Note: the PDK is modified. The flow below ran on ASAP7 with modified .lib files, in which the cells' delays, pin capacitances and power were randomly rescaled. The results are therefore not those of the original ASAP7. The other PDK files (.lef, .gds, wire RC) are unchanged.

<file path="src/rtl/regfile_sb.sv">
// Register file with a per-register scoreboard: claims mark a register as awaiting a
// result, writebacks store data and clear the mark. Two combinational read ports.
module regfile_sb #(
    parameter int WIDTH    = 32,
    parameter int DEPTH    = 32,
    parameter int AW       = 5,
    parameter int ZERO_REG = 1,
    parameter int BYPASS   = 1
) (
    input  logic             clk,
    input  logic             reset,
    input  logic [AW-1:0]    read1,
    input  logic [AW-1:0]    read2,
    output logic [WIDTH-1:0] read_data1,
    output logic [WIDTH-1:0] read_data2,
    output logic             busy1,
    output logic             busy2,
    input  logic [AW-1:0]    write,
    input  logic [WIDTH-1:0] write_data,
    input  logic             write_enable,
    input  logic [AW-1:0]    claim,
    input  logic             claim_enable,
    output logic [AW:0]      busy_count
);

    // An address is usable if it exists and is not the hardwired zero register.
    function automatic logic addr_legal(input logic [AW-1:0] a);
        return (32'(a) < DEPTH) && !((ZERO_REG != 0) && (a == '0));
    endfunction

    logic [WIDTH-1:0] data_q [DEPTH];
    logic [DEPTH-1:0] busy_q;
    logic [DEPTH-1:0] busy_d;
    logic [AW:0]      busy_count_q;
    logic [AW:0]      busy_count_d;
    logic             wr_ok;
    logic             cl_ok;

    assign wr_ok = write_enable && addr_legal(write);
    assign cl_ok = claim_enable && addr_legal(claim);

    // Claim is applied after the writeback clear so a same-cycle claim keeps the bit set.
    always_comb begin
        busy_d = busy_q;
        if (wr_ok) begin
            busy_d[write] = 1'b0;
        end
        if (cl_ok) begin
            busy_d[claim] = 1'b1;
        end
        busy_count_d = '0;
        for (int i = 0; i < DEPTH; i++) begin
            busy_count_d = busy_count_d + (AW+1)'(busy_d[i]);
        end
    end

    always_ff @(posedge clk) begin
        if (reset) begin
            for (int i = 0; i < DEPTH; i++) begin
                data_q[i] <= '0;
            end
            busy_q       <= '0;
            busy_count_q <= '0;
        end else begin
            if (wr_ok) begin
                data_q[write] <= write_data;
            end
            busy_q       <= busy_d;
            busy_count_q <= busy_count_d;
        end
    end

    assign busy_count = busy_count_q;

    logic [AW-1:0] rd_addr [2];
    assign rd_addr[0] = read1;
    assign rd_addr[1] = read2;

    generate
        for (genvar gi = 0; gi < 2; gi++) begin : g_rd
            logic             hit;
            logic [WIDTH-1:0] data;
            logic             busy;

            // Forwarding is disabled during reset so outputs show stored state only.
            assign hit = (BYPASS != 0) && wr_ok && !reset && (write == rd_addr[gi]);

            always_comb begin
                data = '0;
                busy = 1'b0;
                if (hit) begin
                    data = write_data;
                    busy = cl_ok && (claim == write);
                end else if (addr_legal(rd_addr[gi])) begin
                    data = data_q[rd_addr[gi]];
                    busy = busy_q[rd_addr[gi]];
                end
            end
        end
    endgenerate

    assign read_data1 = g_rd[0].data;
    assign read_data2 = g_rd[1].data;
    assign busy1      = g_rd[0].busy;
    assign busy2      = g_rd[1].busy;

endmodule
</file>
<file path="config.mk">
export PLATFORM = asap7
export DESIGN_NAME = regfile_sb
export DESIGN_NICKNAME = d
export VERILOG_FILES = /design/src/rtl/regfile_sb.sv
export SDC_FILE = /design/constraint.sdc
export NUM_CORES = 2
export LEC_CHECK = 0
export BUFFER_PORTS_ARGS = -buffer_cell BUFx2_ASAP7_75t_R
export CAP_MARGIN = 20
export CELL_PAD_IN_SITES_DETAIL_PLACEMENT = 1
export CELL_PAD_IN_SITES_GLOBAL_PLACEMENT = 1
export CORE_UTILIZATION = 30
export CORNER = WC
export DETAILED_ROUTE_END_ITERATION = 10
export GPL_TIMING_DRIVEN = 0
export HOLD_SLACK_MARGIN = 15.0
export PLACE_DENSITY_LB_ADDON = 0.1
export SLEW_MARGIN = 10
export SYNTH_ARGS = -nofsm -noshare
export SYNTH_HDL_FRONTEND = slang
export SYNTH_SLANG_ARGS = --single-unit
export WC_NLDM_LIB_FILES = /design/modified/asap7sc7p5t_AO_RVT_SS_nldm_211120.lib /design/modified/asap7sc7p5t_INVBUF_RVT_SS_nldm_220122.lib /design/modified/asap7sc7p5t_OA_RVT_SS_nldm_211120.lib /design/modified/asap7sc7p5t_SIMPLE_RVT_SS_nldm_211120.lib /design/modified/asap7sc7p5t_SEQ_RVT_SS_nldm_220123.lib
</file>
<file path="constraint.sdc">
# times in ps, capacitances in fF
create_clock -name clk -period 2900 [get_ports clk]
set_input_delay 290 -clock clk [delete_from_list [all_inputs] [get_ports clk]]
set_output_delay 290 -clock clk [all_outputs]
set_load 2 [all_outputs]
</file>
<file path="asap7_excerpts/config.mk">
# Some lines of asap7/config.mk
# A value set with ?= is a default, which the design's own settings replace.
export DONT_USE_CELLS          = *x1p*_ASAP7* *xp*_ASAP7*
export DONT_USE_CELLS          += SDF* ICG*
export PLACE_DENSITY ?= 0.60
export MIN_ROUTING_LAYER       ?= M2
export MIN_CLK_ROUTING_LAYER   ?= M4
export MAX_ROUTING_LAYER       ?= M7
</file>
<file path="asap7_excerpts/tech.lef">
# Some lines of asap7/lef/asap7_tech_1x_201209.lef
LAYER M1
  TYPE ROUTING ;
  DIRECTION VERTICAL ;
  PITCH 0.036 ;
  WIDTH 0.018 ;
END M1
LAYER M2
  TYPE ROUTING ;
  DIRECTION HORIZONTAL ;
  WIDTH 0.018 ;
  PITCH 0.045 0.036 ;
END M2
LAYER M3
  TYPE ROUTING ;
  DIRECTION VERTICAL ;
  PITCH 0.036 ;
  WIDTH 0.018 ;
END M3
LAYER M4
  TYPE ROUTING ;
  DIRECTION HORIZONTAL ;
  PITCH 0.048 ;
  WIDTH 0.024 ;
END M4
LAYER M5
  TYPE ROUTING ;
  DIRECTION VERTICAL ;
  PITCH 0.048 ;
  WIDTH 0.024 ;
END M5
LAYER M6
  TYPE ROUTING ;
  DIRECTION HORIZONTAL ;
  PITCH 0.064 ;
  WIDTH 0.032 ;
END M6
LAYER M7
  TYPE ROUTING ;
  DIRECTION VERTICAL ;
  PITCH 0.064 ;
  WIDTH 0.032 ;
  TYPE ROUTING ;
  DIRECTION VERTICAL ;
END M7
# Some lines of asap7/lef/asap7sc7p5t_28_R_1x_220121a.lef
SITE asap7sc7p5t
  CLASS CORE ;
  SIZE 0.054 BY 0.270 ;
END asap7sc7p5t
</file>
<file path="asap7_excerpts/setRC.tcl">
# Some lines of asap7/setRC.tcl
# Resistance in kohm and capacitance in fF, per um of wire. Final timing uses extracted values instead.
set_layer_rc -layer M2 -resistance 4.62311E-02 -capacitance 1.84542E-01
set_layer_rc -layer M3 -resistance 3.63251E-02 -capacitance 1.53955E-01
set_layer_rc -layer M4 -resistance 2.03083E-02 -capacitance 1.89434E-01
set_layer_rc -layer M5 -resistance 1.93005E-02 -capacitance 1.71593E-01
set_layer_rc -layer M6 -resistance 1.18619E-02 -capacitance 1.76146E-01
set_layer_rc -layer M7 -resistance 1.25311E-02 -capacitance 1.47030E-01
set_wire_rc -signal -resistance 3.23151E-02 -capacitance 1.73323E-01
set_wire_rc -clock -resistance 5.13971E-02 -capacitance 1.44549E-01
</file>
<file path="asap7_excerpts/modified/cells.lib">
/* modified .lib (not the original values) */
/* Excerpt of the modified library that the flow read. Cells: for some kinds of gate, the type with
   the most instances after synthesis. It also covers part of the worst setup path after layout.
   Some of that path's arcs have their delay table, with only the index points near the path's slews
   and loads. Where several tables fit an arc's edges, the slowest sets its delay; tables that set
   no delay on this path are left out. Further tables are examples, with their first few index
   points only. Units and nominal conditions, the same in each file, are given once. Everything else
   is left out. */
/* /design/modified/asap7sc7p5t_AO_RVT_SS_nldm_211120.lib (modified) */
library (asap7sc7p5t_AO_RVT_SS_nldm_211120) {
  delay_model : table_lookup;
  capacitive_load_unit (1,ff);
  leakage_power_unit : "1pW";
  time_unit : "1ps";
  voltage_unit : "1V";
  nom_voltage : 0.63;
  lu_table_template (delay_template_7x7_x1) {
    variable_1 : input_net_transition;
    variable_2 : total_output_net_capacitance;
  }
  cell (AO21x1_ASAP7_75t_R) {
    area : 0.08748;
    leakage_power () {
      value : 2632.69;
    }
    pin (Y) {
      direction : output;
      function : "(A1 * A2) + (B)";
      max_capacitance : 46.08;
      timing () {
        related_pin : "A2";
        timing_sense : positive_unate;
        timing_type : combinational;
        cell_rise (delay_template_7x7_x1) {
          index_1 ("80, 160, 320");
          index_2 ("1.44, 2.88");
          values ( \
            "59.1109, 71.2618", \
            "72.7499, 84.9674", \
            "91.3484, 103.896" \
          );
        }
      }
    }
    pin (A1) {
      direction : input;
      capacitance : 0.493926;
    }
    pin (A2) {
      direction : input;
      capacitance : 0.507122;
    }
    pin (B) {
      direction : input;
      capacitance : 0.507975;
    }
  }
}
/* /design/modified/asap7sc7p5t_INVBUF_RVT_SS_nldm_220122.lib (modified) */
library (asap7sc7p5t_INVBUF_RVT_SS_nldm_211120) {
  lu_table_template (delay_template_7x7_x1) {
    variable_1 : input_net_transition;
    variable_2 : total_output_net_capacitance;
  }
  power_lut_template (power_template_7x7_x1) {
    variable_1 : input_transition_time;
    variable_2 : total_output_net_capacitance;
  }
  cell (BUFx2_ASAP7_75t_R) {
    area : 0.0729;
    leakage_power () {
      value : 3658.65;
    }
    pin (Y) {
      direction : output;
      function : "A";
      max_capacitance : 92.16;
      timing () {
        related_pin : "A";
        timing_sense : positive_unate;
        timing_type : combinational;
        cell_rise (delay_template_7x7_x1) {
          index_1 ("40, 80");
          index_2 ("2.88, 5.76, 11.52, 23.04");
          values ( \
            "52.9148, 65.1097, 88.5536, 135.187", \
            "65.944, 78.2987, 101.908, 148.388" \
          );
        }
      }
      internal_power () {
        related_pin : "A";
        rise_power (power_template_7x7_x1) {
          index_1 ("5, 10");
          index_2 ("1.44, 2.88");
          values ( \
            "0.147889, 0.154625", \
            "0.145844, 0.152355" \
          );
        }
      }
    }
    pin (A) {
      direction : input;
      capacitance : 0.501435;
    }
  }
  cell (INVx1_ASAP7_75t_R) {
    area : 0.04374;
    leakage_power () {
      value : 1336.53;
    }
    pin (Y) {
      direction : output;
      function : "!A";
      max_capacitance : 46.08;
      timing () {
        related_pin : "A";
        timing_sense : negative_unate;
        timing_type : combinational;
        cell_rise (delay_template_7x7_x1) {
          index_1 ("10, 20, 40, 80, 160");
          index_2 ("0.72, 1.44, 2.88");
          values ( \
            "15.5683, 21.8454, 34.1692", \
            "20.2293, 26.6383, 38.9897", \
            "26.823, 35.6788, 49.0847", \
            "35.5508, 47.882, 66.3989", \
            "46.5636, 63.6551, 89.5284" \
          );
        }
      }
    }
    pin (A) {
      direction : input;
      capacitance : 0.474588;
    }
  }
}
/* /design/modified/asap7sc7p5t_OA_RVT_SS_nldm_211120.lib (modified) */
library (asap7sc7p5t_OA_RVT_SS_nldm_211120) {
  lu_table_template (delay_template_7x7_x1) {
    variable_1 : input_net_transition;
    variable_2 : total_output_net_capacitance;
  }
  power_lut_template (power_template_7x7_x1) {
    variable_1 : input_transition_time;
    variable_2 : total_output_net_capacitance;
  }
  cell (OA211x2_ASAP7_75t_R) {
    area : 0.11664;
    leakage_power () {
      value : 2446.74;
    }
    pin (Y) {
      direction : output;
      function : "(A1 * B * C) + (A2 * B * C)";
      max_capacitance : 92.16;
      internal_power () {
        related_pin : "C";
        when : "(!A1 * A2 * B)";
        rise_power (power_template_7x7_x1) {
          index_1 ("5, 10");
          index_2 ("1.44, 2.88");
          values ( \
            "0.196117, 0.201257", \
            "0.195195, 0.20035" \
          );
        }
      }
    }
    pin (A1) {
      direction : input;
      capacitance : 0.425367;
    }
    pin (A2) {
      direction : input;
      capacitance : 0.452519;
    }
    pin (B) {
      direction : input;
      capacitance : 0.343045;
    }
    pin (C) {
      direction : input;
      capacitance : 0.352647;
    }
  }
  cell (OAI21x1_ASAP7_75t_R) {
    area : 0.11664;
    pin (Y) {
      direction : output;
      function : "(!A1 * !A2) + (!B)";
      max_capacitance : 46.08;
      timing () {
        related_pin : "B";
        timing_sense : negative_unate;
        timing_type : combinational;
        when : "(!A1 * A2)";
        cell_fall (delay_template_7x7_x1) {
          index_1 ("10, 20, 40");
          index_2 ("1.44, 2.88");
          values ( \
            "13.8247, 19.2862", \
            "16.6784, 22.1015", \
            "21.7573, 27.9803" \
          );
        }
      }
    }
    pin (A1) {
      direction : input;
      capacitance : 0.966546;
    }
    pin (A2) {
      direction : input;
      capacitance : 0.821905;
    }
    pin (B) {
      direction : input;
      capacitance : 1.09751;
    }
  }
}
/* /design/modified/asap7sc7p5t_SIMPLE_RVT_SS_nldm_211120.lib (modified) */
library (asap7sc7p5t_SIMPLE_RVT_SS_nldm_211120) {
  lu_table_template (delay_template_7x7_x1) {
    variable_1 : input_net_transition;
    variable_2 : total_output_net_capacitance;
  }
  cell (AND2x2_ASAP7_75t_R) {
    area : 0.08748;
    leakage_power () {
      value : 3500.61;
    }
    pin (Y) {
      direction : output;
      function : "(A * B)";
      max_capacitance : 92.16;
      timing () {
        related_pin : "B";
        timing_sense : positive_unate;
        timing_type : combinational;
        cell_rise (delay_template_7x7_x1) {
          index_1 ("10, 20, 40");
          index_2 ("1.44, 2.88, 5.76");
          values ( \
            "28.7529, 34.2646, 43.9454", \
            "31.8765, 37.373, 47.0877", \
            "37.9799, 43.454, 53.1473" \
          );
        }
      }
    }
    pin (A) {
      direction : input;
      capacitance : 0.317722;
    }
    pin (B) {
      direction : input;
      capacitance : 0.348175;
    }
  }
  cell (FAx1_ASAP7_75t_R) {
    area : 0.20412;
    leakage_power () {
      value : 3247.7;
    }
    pin (CON) {
      direction : output;
      function : "(!A * !B) + (!A * !CI) + (!B * !CI)";
      max_capacitance : 46.08;
      timing () {
        related_pin : "B";
        timing_sense : negative_unate;
        timing_type : combinational;
        when : "(!A * CI)";
        cell_rise (delay_template_7x7_x1) {
          index_1 ("20, 40, 80");
          index_2 ("2.88, 5.76");
          values ( \
            "62.5069, 98.3959", \
            "68.1195, 104.221", \
            "80.419, 116.335" \
          );
        }
      }
    }
    pin (SN) {
      direction : output;
      function : "(A * B * !CI) + (A * !B * CI) + (!A * B * CI) + (!A * !B * !CI)";
      max_capacitance : 46.08;
    }
    pin (A) {
      direction : input;
      capacitance : 1.26106;
    }
    pin (B) {
      direction : input;
      capacitance : 1.37983;
    }
    pin (CI) {
      direction : input;
      capacitance : 1.04707;
    }
  }
  cell (NAND2x1_ASAP7_75t_R) {
    area : 0.08748;
    leakage_power () {
      value : 1642.04;
    }
    pin (Y) {
      direction : output;
      function : "(!A) + (!B)";
      max_capacitance : 46.08;
      timing () {
        related_pin : "A";
        timing_sense : negative_unate;
        timing_type : combinational;
        cell_rise (delay_template_7x7_x1) {
          index_1 ("5, 10, 20");
          index_2 ("0.72, 1.44");
          values ( \
            "12.8318, 16.9005", \
            "14.2412, 18.345", \
            "17.2739, 21.3527" \
          );
        }
      }
    }
    pin (A) {
      direction : input;
      capacitance : 0.749168;
    }
    pin (B) {
      direction : input;
      capacitance : 0.7488;
    }
  }
  cell (NOR2x1_ASAP7_75t_R) {
    area : 0.08748;
    leakage_power () {
      value : 1771.81;
    }
    pin (Y) {
      direction : output;
      function : "(!A * !B)";
      max_capacitance : 46.08;
      timing () {
        related_pin : "A";
        timing_sense : negative_unate;
        timing_type : combinational;
        cell_rise (delay_template_7x7_x1) {
          index_1 ("5, 10");
          index_2 ("0.72, 1.44, 2.88");
          values ( \
            "13.108, 17.4791, 26.1259", \
            "14.6422, 19.0457, 27.728" \
          );
        }
      }
    }
    pin (A) {
      direction : input;
      capacitance : 0.799174;
    }
    pin (B) {
      direction : input;
      capacitance : 0.812306;
    }
  }
  cell (OR3x1_ASAP7_75t_R) {
    area : 0.08748;
    leakage_power () {
      value : 1898.75;
    }
    pin (Y) {
      direction : output;
      function : "(A) + (B) + (C)";
      max_capacitance : 46.08;
      timing () {
        related_pin : "A";
        timing_sense : positive_unate;
        timing_type : combinational;
        cell_rise (delay_template_7x7_x1) {
          index_1 ("5, 10");
          index_2 ("0.72, 1.44");
          values ( \
            "14.2456, 17.8545", \
            "15.537, 19.1637" \
          );
        }
      }
    }
    pin (A) {
      direction : input;
      capacitance : 0.400901;
    }
    pin (B) {
      direction : input;
      capacitance : 0.372959;
    }
    pin (C) {
      direction : input;
      capacitance : 0.37334;
    }
  }
  cell (XNOR2x2_ASAP7_75t_R) {
    area : 0.16038;
    leakage_power () {
      value : 4591.94;
    }
    pin (Y) {
      direction : output;
      function : "(A * B) + (!A * !B)";
      max_capacitance : 92.16;
    }
    pin (A) {
      direction : input;
      capacitance : 0.748819;
    }
    pin (B) {
      direction : input;
      capacitance : 0.712797;
    }
  }
  cell (XOR2x2_ASAP7_75t_R) {
    area : 0.16038;
    pin (Y) {
      direction : output;
      function : "(A * !B) + (!A * B)";
      max_capacitance : 92.16;
      timing () {
        related_pin : "A";
        timing_sense : negative_unate;
        timing_type : combinational;
        when : "B";
        cell_fall (delay_template_7x7_x1) {
          index_1 ("40, 80, 160");
          index_2 ("1.44, 2.88");
          values ( \
            "58.1686, 63.5552", \
            "66.9459, 72.3286", \
            "79.092, 84.5258" \
          );
        }
      }
    }
    pin (A) {
      direction : input;
      capacitance : 0.703222;
    }
    pin (B) {
      direction : input;
      capacitance : 0.747959;
    }
  }
}
/* /design/modified/asap7sc7p5t_SEQ_RVT_SS_nldm_220123.lib (modified) */
library (asap7sc7p5t_SEQ_RVT_SS_nldm_220123) {
  lu_table_template (delay_template_7x7) {
    variable_1 : input_net_transition;
    variable_2 : total_output_net_capacitance;
  }
  power_lut_template (passive_power_template_7x1) {
    variable_1 : input_transition_time;
  }
  cell (DFFHQNx1_ASAP7_75t_R) {
    area : 0.2916;
    leakage_power () {
      value : 5194.6;
    }
    pin (QN) {
      direction : output;
      function : "IQN";
      max_capacitance : 46.08;
      timing () {
        related_pin : "CLK";
        timing_sense : non_unate;
        timing_type : rising_edge;
        cell_rise (delay_template_7x7) {
          index_1 ("5, 10");
          index_2 ("0.72, 1.44, 2.88");
          values ( \
            "55.8037, 61.9931, 72.1279", \
            "57.2674, 63.4526, 73.5921" \
          );
        }
      }
    }
    pin (CLK) {
      direction : input;
      capacitance : 0.41984;
      internal_power () {
        when : "(!D * !QN)";
        fall_power (passive_power_template_7x1) {
          index_1 ("5, 10, 20");
          values ( \
            "0.43325, 0.431231, 0.427298" \
          );
        }
      }
    }
    pin (D) {
      direction : input;
      capacitance : 0.493242;
    }
    ff (IQN,IQNN) {
      clocked_on : "CLK";
      next_state : "!D";
    }
  }
}
</file>
Results with the modified .lib:
# Word level (Yosys, flattened, before mapping)
# Memory sizes are Yosys's and may differ from the RTL's.
# Index checks and enable logic that the tools add are counted.
# word_totals
output_inout_bits	72
elab_cells	88
mem_count	1
in_bits	56
reg_bits	38
ram_bits	1024
# op_classes
reduce_logical	16
n_lt_le_gt_ge	6
bitwise_logic	3
mux	26
eq_ne	3
addsub	31
# mem_list
name	depth	width	rd	rd_ports_with_merged_regs	write_ports	line_no	rtl
data_q	32	32	2	0	32	31	logic [WIDTH-1:0] data_q [DEPTH];
# ops
operator	n
32-bit two-way mux	7
6-bit by 1-bit adder with 6-bit output	26
32-bit AND	1
32-bit NOT	1
32-bit bitwise OR	1
32-bit OR reduction	1
5-bit by 6-bit < comparator with 1-bit output, second input constant	4
5-bit logical NOT	4
5-bit equality test	3
1-bit two-way mux	14
1-bit binary-select mux with 5-bit select	2
1-bit demux with 5-bit select	2
5-bit by 1-bit greater-or-equal comparator with 1-bit output, second input constant	2
1-bit logical AND	8
5-bit by 1-bit adder with 6-bit output	1
4-bit by 1-bit adder with 5-bit output	1
5-bit two-way mux	1
3-bit by 1-bit adder with 4-bit output	1
2-bit by 1-bit adder with 3-bit output	1
1-bit logical NOT	3
1-bit by 1-bit adder with 2-bit output	1

# Longest topological paths before layout
# logic_depth
depth_word	40
ltp_mapped	26
ltp_nobuf	23

# Worst setup path before layout
# No wires, ideal clock.
# synth_timing
path_kind	input to register
startpoint	input port write[3]
endpoint	register busy_count_q[3], in the netlist busy_count[3]
path_slack_ps	1425.5
path_buffers	4
required_time_ps	2877.4
path_stages	26
setup_time_ps	22.6
arrival_time_ps	1451.9
cell_sequence	BUFx3 > INVx1 > AND3x1 > BUFx2 > BUFx4f > BUFx2 > AO21x1 > OAI21x1 > FAx1 > INVx1 > FAx1 > INVx1 > FAx1 > INVx1 > FAx1 > INVx1 > FAx1 > INVx1 > FAx1 > NOR2x1 > FAx1 > INVx1 > FAx1 > XOR2x2 > XNOR2x2 > AND2x2
# synth_via
elab_cells_between_ends	44
classes_between	add/sub: 31; order compare: 2; mux: 4; bitwise: 3; reduce/logical: 4
# synth_rtl
element	line_no	rtl
start, declared	18	input logic [AW-1:0] write,
5-bit by 6-bit < comparator with 1-bit output (not written as such) / 5-bit by 1-bit greater-or-equal comparator with 1-bit output (equally long branches)	46	busy_d[write] = 1'b0;
1-bit logical AND (not written as such)	46	
1-bit two-way mux (not written as such)	46	
1-bit demux with 5-bit select	46	
32-bit NOT (no source line)	n/a	
32-bit AND (no source line)	n/a	
32-bit two-way mux (*)	45	if (wr_ok) begin
32-bit bitwise OR (no source line)	n/a	
32-bit two-way mux (*)	48	if (cl_ok) begin
net busy_d[7]	33	logic [DEPTH-1:0] busy_d;
6-bit by 1-bit adder with 6-bit output (*) (25 in a row)	53	busy_count_d = busy_count_d + (AW+1)'(busy_d[i]);
end signal, assigned	69	busy_count_q <= busy_count_d;
end, declared	34	logic [AW:0] busy_count_q;
# Mark *: on every way through the listed nets, which the timed path passes. The rest lies on a longest branch.
# A chain may end at the register's enable or synchronous reset.

# Worst setup path after layout
# layout_timing
startpoint	input port write[4]
endpoint	register busy_count_q[3], in the netlist busy_count[3]
# Same word-level chain as after synthesis.

# Use of the excerpt's cells after synthesis
# synth_cell_usage
cell_type	n	total_area_um2
OA211x2	1723	200.971
BUFx2	1618	117.952
NAND2x1	1345	117.661
DFFHQNx1	1029	300.056
AO21x1	623	54.500
INVx1	581	25.413
OR3x1	212	18.546
OAI21x1	203	23.678
AND2x2	172	15.047
FAx1	24	4.899
NOR2x1	24	2.100
XNOR2x2	18	2.887
XOR2x2	4	0.642
types not in the excerpt (21)	936	97.978
total	8512	982.328

# Worst setup path after layout, arc by arc
# With extracted wires. A load is pins plus wire; the timer also models wire resistance, so a delay can differ from the table's value at that load.
# layout_path_start
path_kind	input to register
port_arrival_ps	290.0
# layout_path_arcs
cell_type	arc	edges	input_wire_delay_ps	in_slew_ps	fanout	load_fF	cell_delay_ps	t_out_ps
BUFx2	A -> Y	fall -> fall	0.0	0.1	9	9.39	56.9	346.9
INVx2	A -> Y	fall -> rise	6.1	76.2	4	2.55	42.3	395.4
AND2x2	A -> Y	rise -> rise	0.1	51.6	4	1.95	40.1	435.6
AND3x1	C -> Y	rise -> rise	0.2	22.1	1	2.91	52.2	488.1
BUFx2	A -> Y	rise -> rise	0.9	50.2	5	5.89	68.5	557.4
BUFx4f	A -> Y	rise -> rise	1.5	62.2	10	11.98	67.5	626.5
BUFx2	A -> Y	rise -> rise	7.8	70.5	10	15.62	110.2	744.4
AO21x1	A2 -> Y	rise -> rise	13.2	162.2	1	1.45	73.0	830.7
OAI21x1	B -> Y	rise -> fall	0.1	38.2	2	1.97	23.5	854.4
FAx1	B -> CON	fall -> rise	0.1	32.9	3	3.13	69.0	923.5
FAx1	CON -> SN	rise -> fall	0.0	116.9	1	1.29	43.7	967.2
INVx1	A -> Y	fall -> rise	0.2	66.3	1	1.41	43.1	1010.6
[... 7 more ...]	n/a	n/a	n/a	n/a	n/a	n/a	n/a	n/a
INVx1	A -> Y	fall -> rise	0.0	39.9	1	1.60	37.0	1305.6
FAx1	B -> SN	rise -> fall	0.1	44.1	1	1.64	93.5	1399.3
INVx1	A -> Y	fall -> rise	0.4	82.2	1	1.30	45.9	1445.6
FAx1	A -> CON	rise -> fall	0.0	54.9	2	1.82	43.3	1488.9
FAx1	CON -> SN	fall -> rise	0.0	55.3	1	0.51	27.9	1516.9
INVx1	A -> Y	rise -> fall	0.0	51.1	1	1.31	33.0	1549.9
FAx1	A -> CON	fall -> rise	0.1	34.2	2	1.82	50.6	1600.5
INVx1	A -> Y	rise -> fall	0.4	80.9	1	1.11	38.1	1639.0
FAx1	CI -> CON	fall -> rise	0.1	40.2	2	1.32	45.0	1684.1
XOR2x2	A -> Y	rise -> fall	0.1	69.8	1	0.71	62.0	1746.1
XNOR2x2	B -> Y	fall -> rise	0.1	18.9	1	0.45	51.0	1797.2
AND2x2	B -> Y	rise -> rise	0.0	15.4	1	0.58	27.1	1824.4
# layout_capture
arrival_time_ps	1824.4
required_time_ps	3057.0
path_slack_ps	1232.6

Results with the modified .lib:
==> impl_metrics.sql <==
INSERT INTO impl_metrics (metric_group, metric, value, unit) VALUES
('global_routing', 'largest_net_degree_at_the_start_of_global_routing', '21', ''),
('power', 'worst_ir_drop_vdd', '472.9', 'µV'),
('synthesis', 'syn-cell-area', '982.3', 'µm²'),
('sta', 'max_slew_headroom', '0.1557', ''),
('synthesis', 'post_synth_fa_ha_maj_area_fraction', '0.005254', ''),
('synthesis', 'synthDominantCellAreaShare', '0.3055', ''),
('cts', 'cts_hold_buf', '0', ''),
('global_routing', 'vias_in_the_first_global_route', '72489', ''),
('flow_run', 'max_cap_viol_count', '0', ''),
('setup_path', 'critical_path.endpoint_type', 'flop', ''),
('global_routing', 'gr-usage-all-layers', '0.1575', ''),
('finish', 'finalNonFillerCells', '9396', ''),
('finish', 'final_layout_size_suffix_gt1_frac', '0.4996', ''),
('sta', 'report.final.slew_viol_count', '0', ''),
('placement', 'gp_congestion', '0.6357', ''),
('power', 'power.leakage', '23430', 'nW'),
('floorplanning', 'die-width', '59.22', 'µm'),
('finish', 'area_overhead_vs_synth', '6.823', '%'),
('floorplanning', 'placement_rows', '211', ''),
('cts', 'cts_root_buffer', 'BUFx16f', ''),
('cts', 'cts_inserted_buffers', '71', ''),
('setup_path', 'slowest_delay', '113', 'ps'),
('drt', 'wl_m3', '24360', 'µm'),
('synthesis', 'synth-seq-cells', '1029', ''),
('cts', 'tritoncts_clock_tree', 'built', ''),
('floorplanning', 'core_region_area', '3258', 'µm²'),
('hold_path', 'hold_depth', '2', ''),
('finish', 'layout.nets', '8785', ''),
('drt', 'detail_route.drc_violations', '0', ''),
('synthesis', 'synthesis.area_per_instance', '0.1154', 'µm²'),
('synthesis', 'synth-compound-area-share', '0.3438', ''),
('setup_path', 'worst-path-buf-inv', '12', ''),
('drt', 'wl_m2', '17950', 'µm'),
('drt', 'detailroute.wirelength.m4', '3857', 'µm'),
('setup_path', 'crit_top_cell', 'FAx1', ''),
('setup_path', 'critical_path.reg2reg.startpoint', 'busy_q[5]', ''),
('setup_path', 'arr_time_crit_path', '1824', 'ps'),
('cts', 'post_cts_resize_count', '0', ''),
('global_routing', 'grt_pass1_wl', '61230', 'µm'),
('cts', 'cts_htree_levels', '3', ''),
('drt', 'drt_pre_antenna_iters', '5', ''),
('floorplanning', 'initial_core_util', '0.3015', ''),
('floorplanning', 'die-area', '3507', 'µm²'),
('setup_path', 'critPathSlowestCell', 'FAx1', ''),
('cts', 'cts_setup_buffers', '0', ''),
('drt', 'drt_first_iter_violations', '2488', ''),
('setup_path', 'worstSetupStartpointType', 'input pin', ''),
('synthesis', 'synthesized_net_count', '8592', ''),
('cts', 'path_clk_slew', '25', 'ps'),
('drt', 'detailroute.via_count', '86690', ''),
('hold_path', 'worstHoldStart', 'data_q[4][9]', ''),
('sta', 'finalSetupViolCount', '0', ''),
('drt', 'final_antenna_net_count', '0', ''),
('drt', 'avgRoutedWirePerCell', '5.117', 'µm'),
('sta', 'period_utilisation_layout', '0.5750', ''),
('synthesis', 'number_of_distinct_library_cells_after_synthesis', '34', ''),
('synthesis', 'largest_family_of_logic_cells_by_synthesized_area', 'compound AO/OA/AOI/OAI gates', ''),
('finish', 'post-route-cell-area', '1049', 'µm²'),
('placement', 'port-buffer-count', '120', ''),
('run_status', 'status', 'completed', ''),
('setup_path', 'critical_path_required', '3057', 'ps'),
('placement', 'dpl.cell_count', '9267', ''),
('cts', 'clk_latency', '188', 'ps'),
('setup_path', 'reg2regPathDepth', '21', ''),
('sta', 'timing.final.hold_violations', '0', ''),
('power', 'powerDensity', '867.1', 'nW/µm²'),
('sta', 'rsz0062_at_grt', 'no', ''),
('sta', 'totalNegativeSetupSlack', '0', 'ps'),
('sta', 'max_clk_rate', '599.7', 'MHz'),
('synthesis', 'post_synth_xor_area_fraction', '0.003592', ''),
('drt', 'postRouteWirelength', '48080', 'µm');
## logic make-up after synthesis
group / count (synthesis)
AO/OA/AOI/OAI: 3087
XOR/XNOR: 22
adder cells (fa/ha/maj): 26
buffers and inverters: 2428
flip-flops: 1029
AND/OR/NAND/NOR: 1920
## cell usage after synthesis (all sizes together)
cell type,n
AND2,172
AND3,42
AND4,10
AO21,623
AO32,136
AOI21,1
AOI22,33
BUF,1841
DFFHQN,1029
FA,24
INV,587
MAJ,2
NAND2,1352
NAND3,1
NOR2,24
OA21,363
OA211,1723
OAI21,203
OAI22,5
OR2,4
OR3,212
OR4,101
OR5,2
XNOR2,18
XOR2,4
## power by group
group          leakage (nW)  internal (W)  switching, W
Sequential             4290      0.000324    0.00000328
Clock                  1660      0.000244      0.000136
Combinational         17500     0.0000851     0.0000936
Total                 23400      0.000653      0.000233
## how the worst max path moves through the flow
stage | startpoint | end | slack [ps] | cells past startpoint
floorplan | write[3] | busy_count[3] | 1425 | 26
global placement | write[4] | busy_count[3] | 1043 | 27
detailed placement | write[4] | busy_count[3] | 1046 | 27
CTS | write[4] | busy_count[3] | 1247 | 27
global route | write[4] | busy_count[3] | 1164 | 27
finish | write[4] | busy_count[3] | 1233 | 27
## tightest hold or removal path, delay by kind of cell (launching register included)
kind,cells,cell delay [ps]
flip-flops,1,66
AO/OA/AOI/OAI,2,33
## routing by layer
metal	vias to the layer above	track usage
M2	51610	0.3386
M1	29105	-
M7	-	0
M3	5218	0.3438
M4	747	0.03904
M5	8	0.03957
M6	2	0
## through the flow
step / util / setup slack [ps] / total power [W]
2_1_floorplan: - / 1425 / 0.0004825
3_3_place_gp: 0.3099 / 1043 / 0.0005354
3_5_place_dp: 0.3099 / 1046 / 0.0005359
4_1_cts: 0.3221 / 1247 / 0.0009081
5_1_grt: 0.3221 / 1164 / 0.0009247
6_report: 0.3221 / 1233 / 0.0009099
## state kept, by name, summed over array words and instances, names as in the netlist
name        count
data_q        992
busy_count      6
busy_q         31
## cell usage in the layout, fill, tap and decap left out, types with 101 or more instances in the layout
cell	instances
AND2x2	172
AO21x1	623
AO32x1	136
BUFx2	1738
BUFx3	178
DFFHQNx1	1029
INVx1	594
NAND2x1	1345
OA211x2	1723
OA21x2	363
OAI21x1	203
OR3x1	212
OR4x1	101
## area by class of cell
cell class	count	area (µm²)
Multi-Input combinational cell	5055	516.5
Fill cell	18731	2209
Sequential cell	1029	300.1
Timing Repair Buffer	120	8.748
Buffer	1841	139.9
Inverter	587	25.79
Clock buffer	91	36.28
Tap cell	635	18.52
Clock inverter	38	3.485
Note: power is estimated with default switching activity, not from simulation.
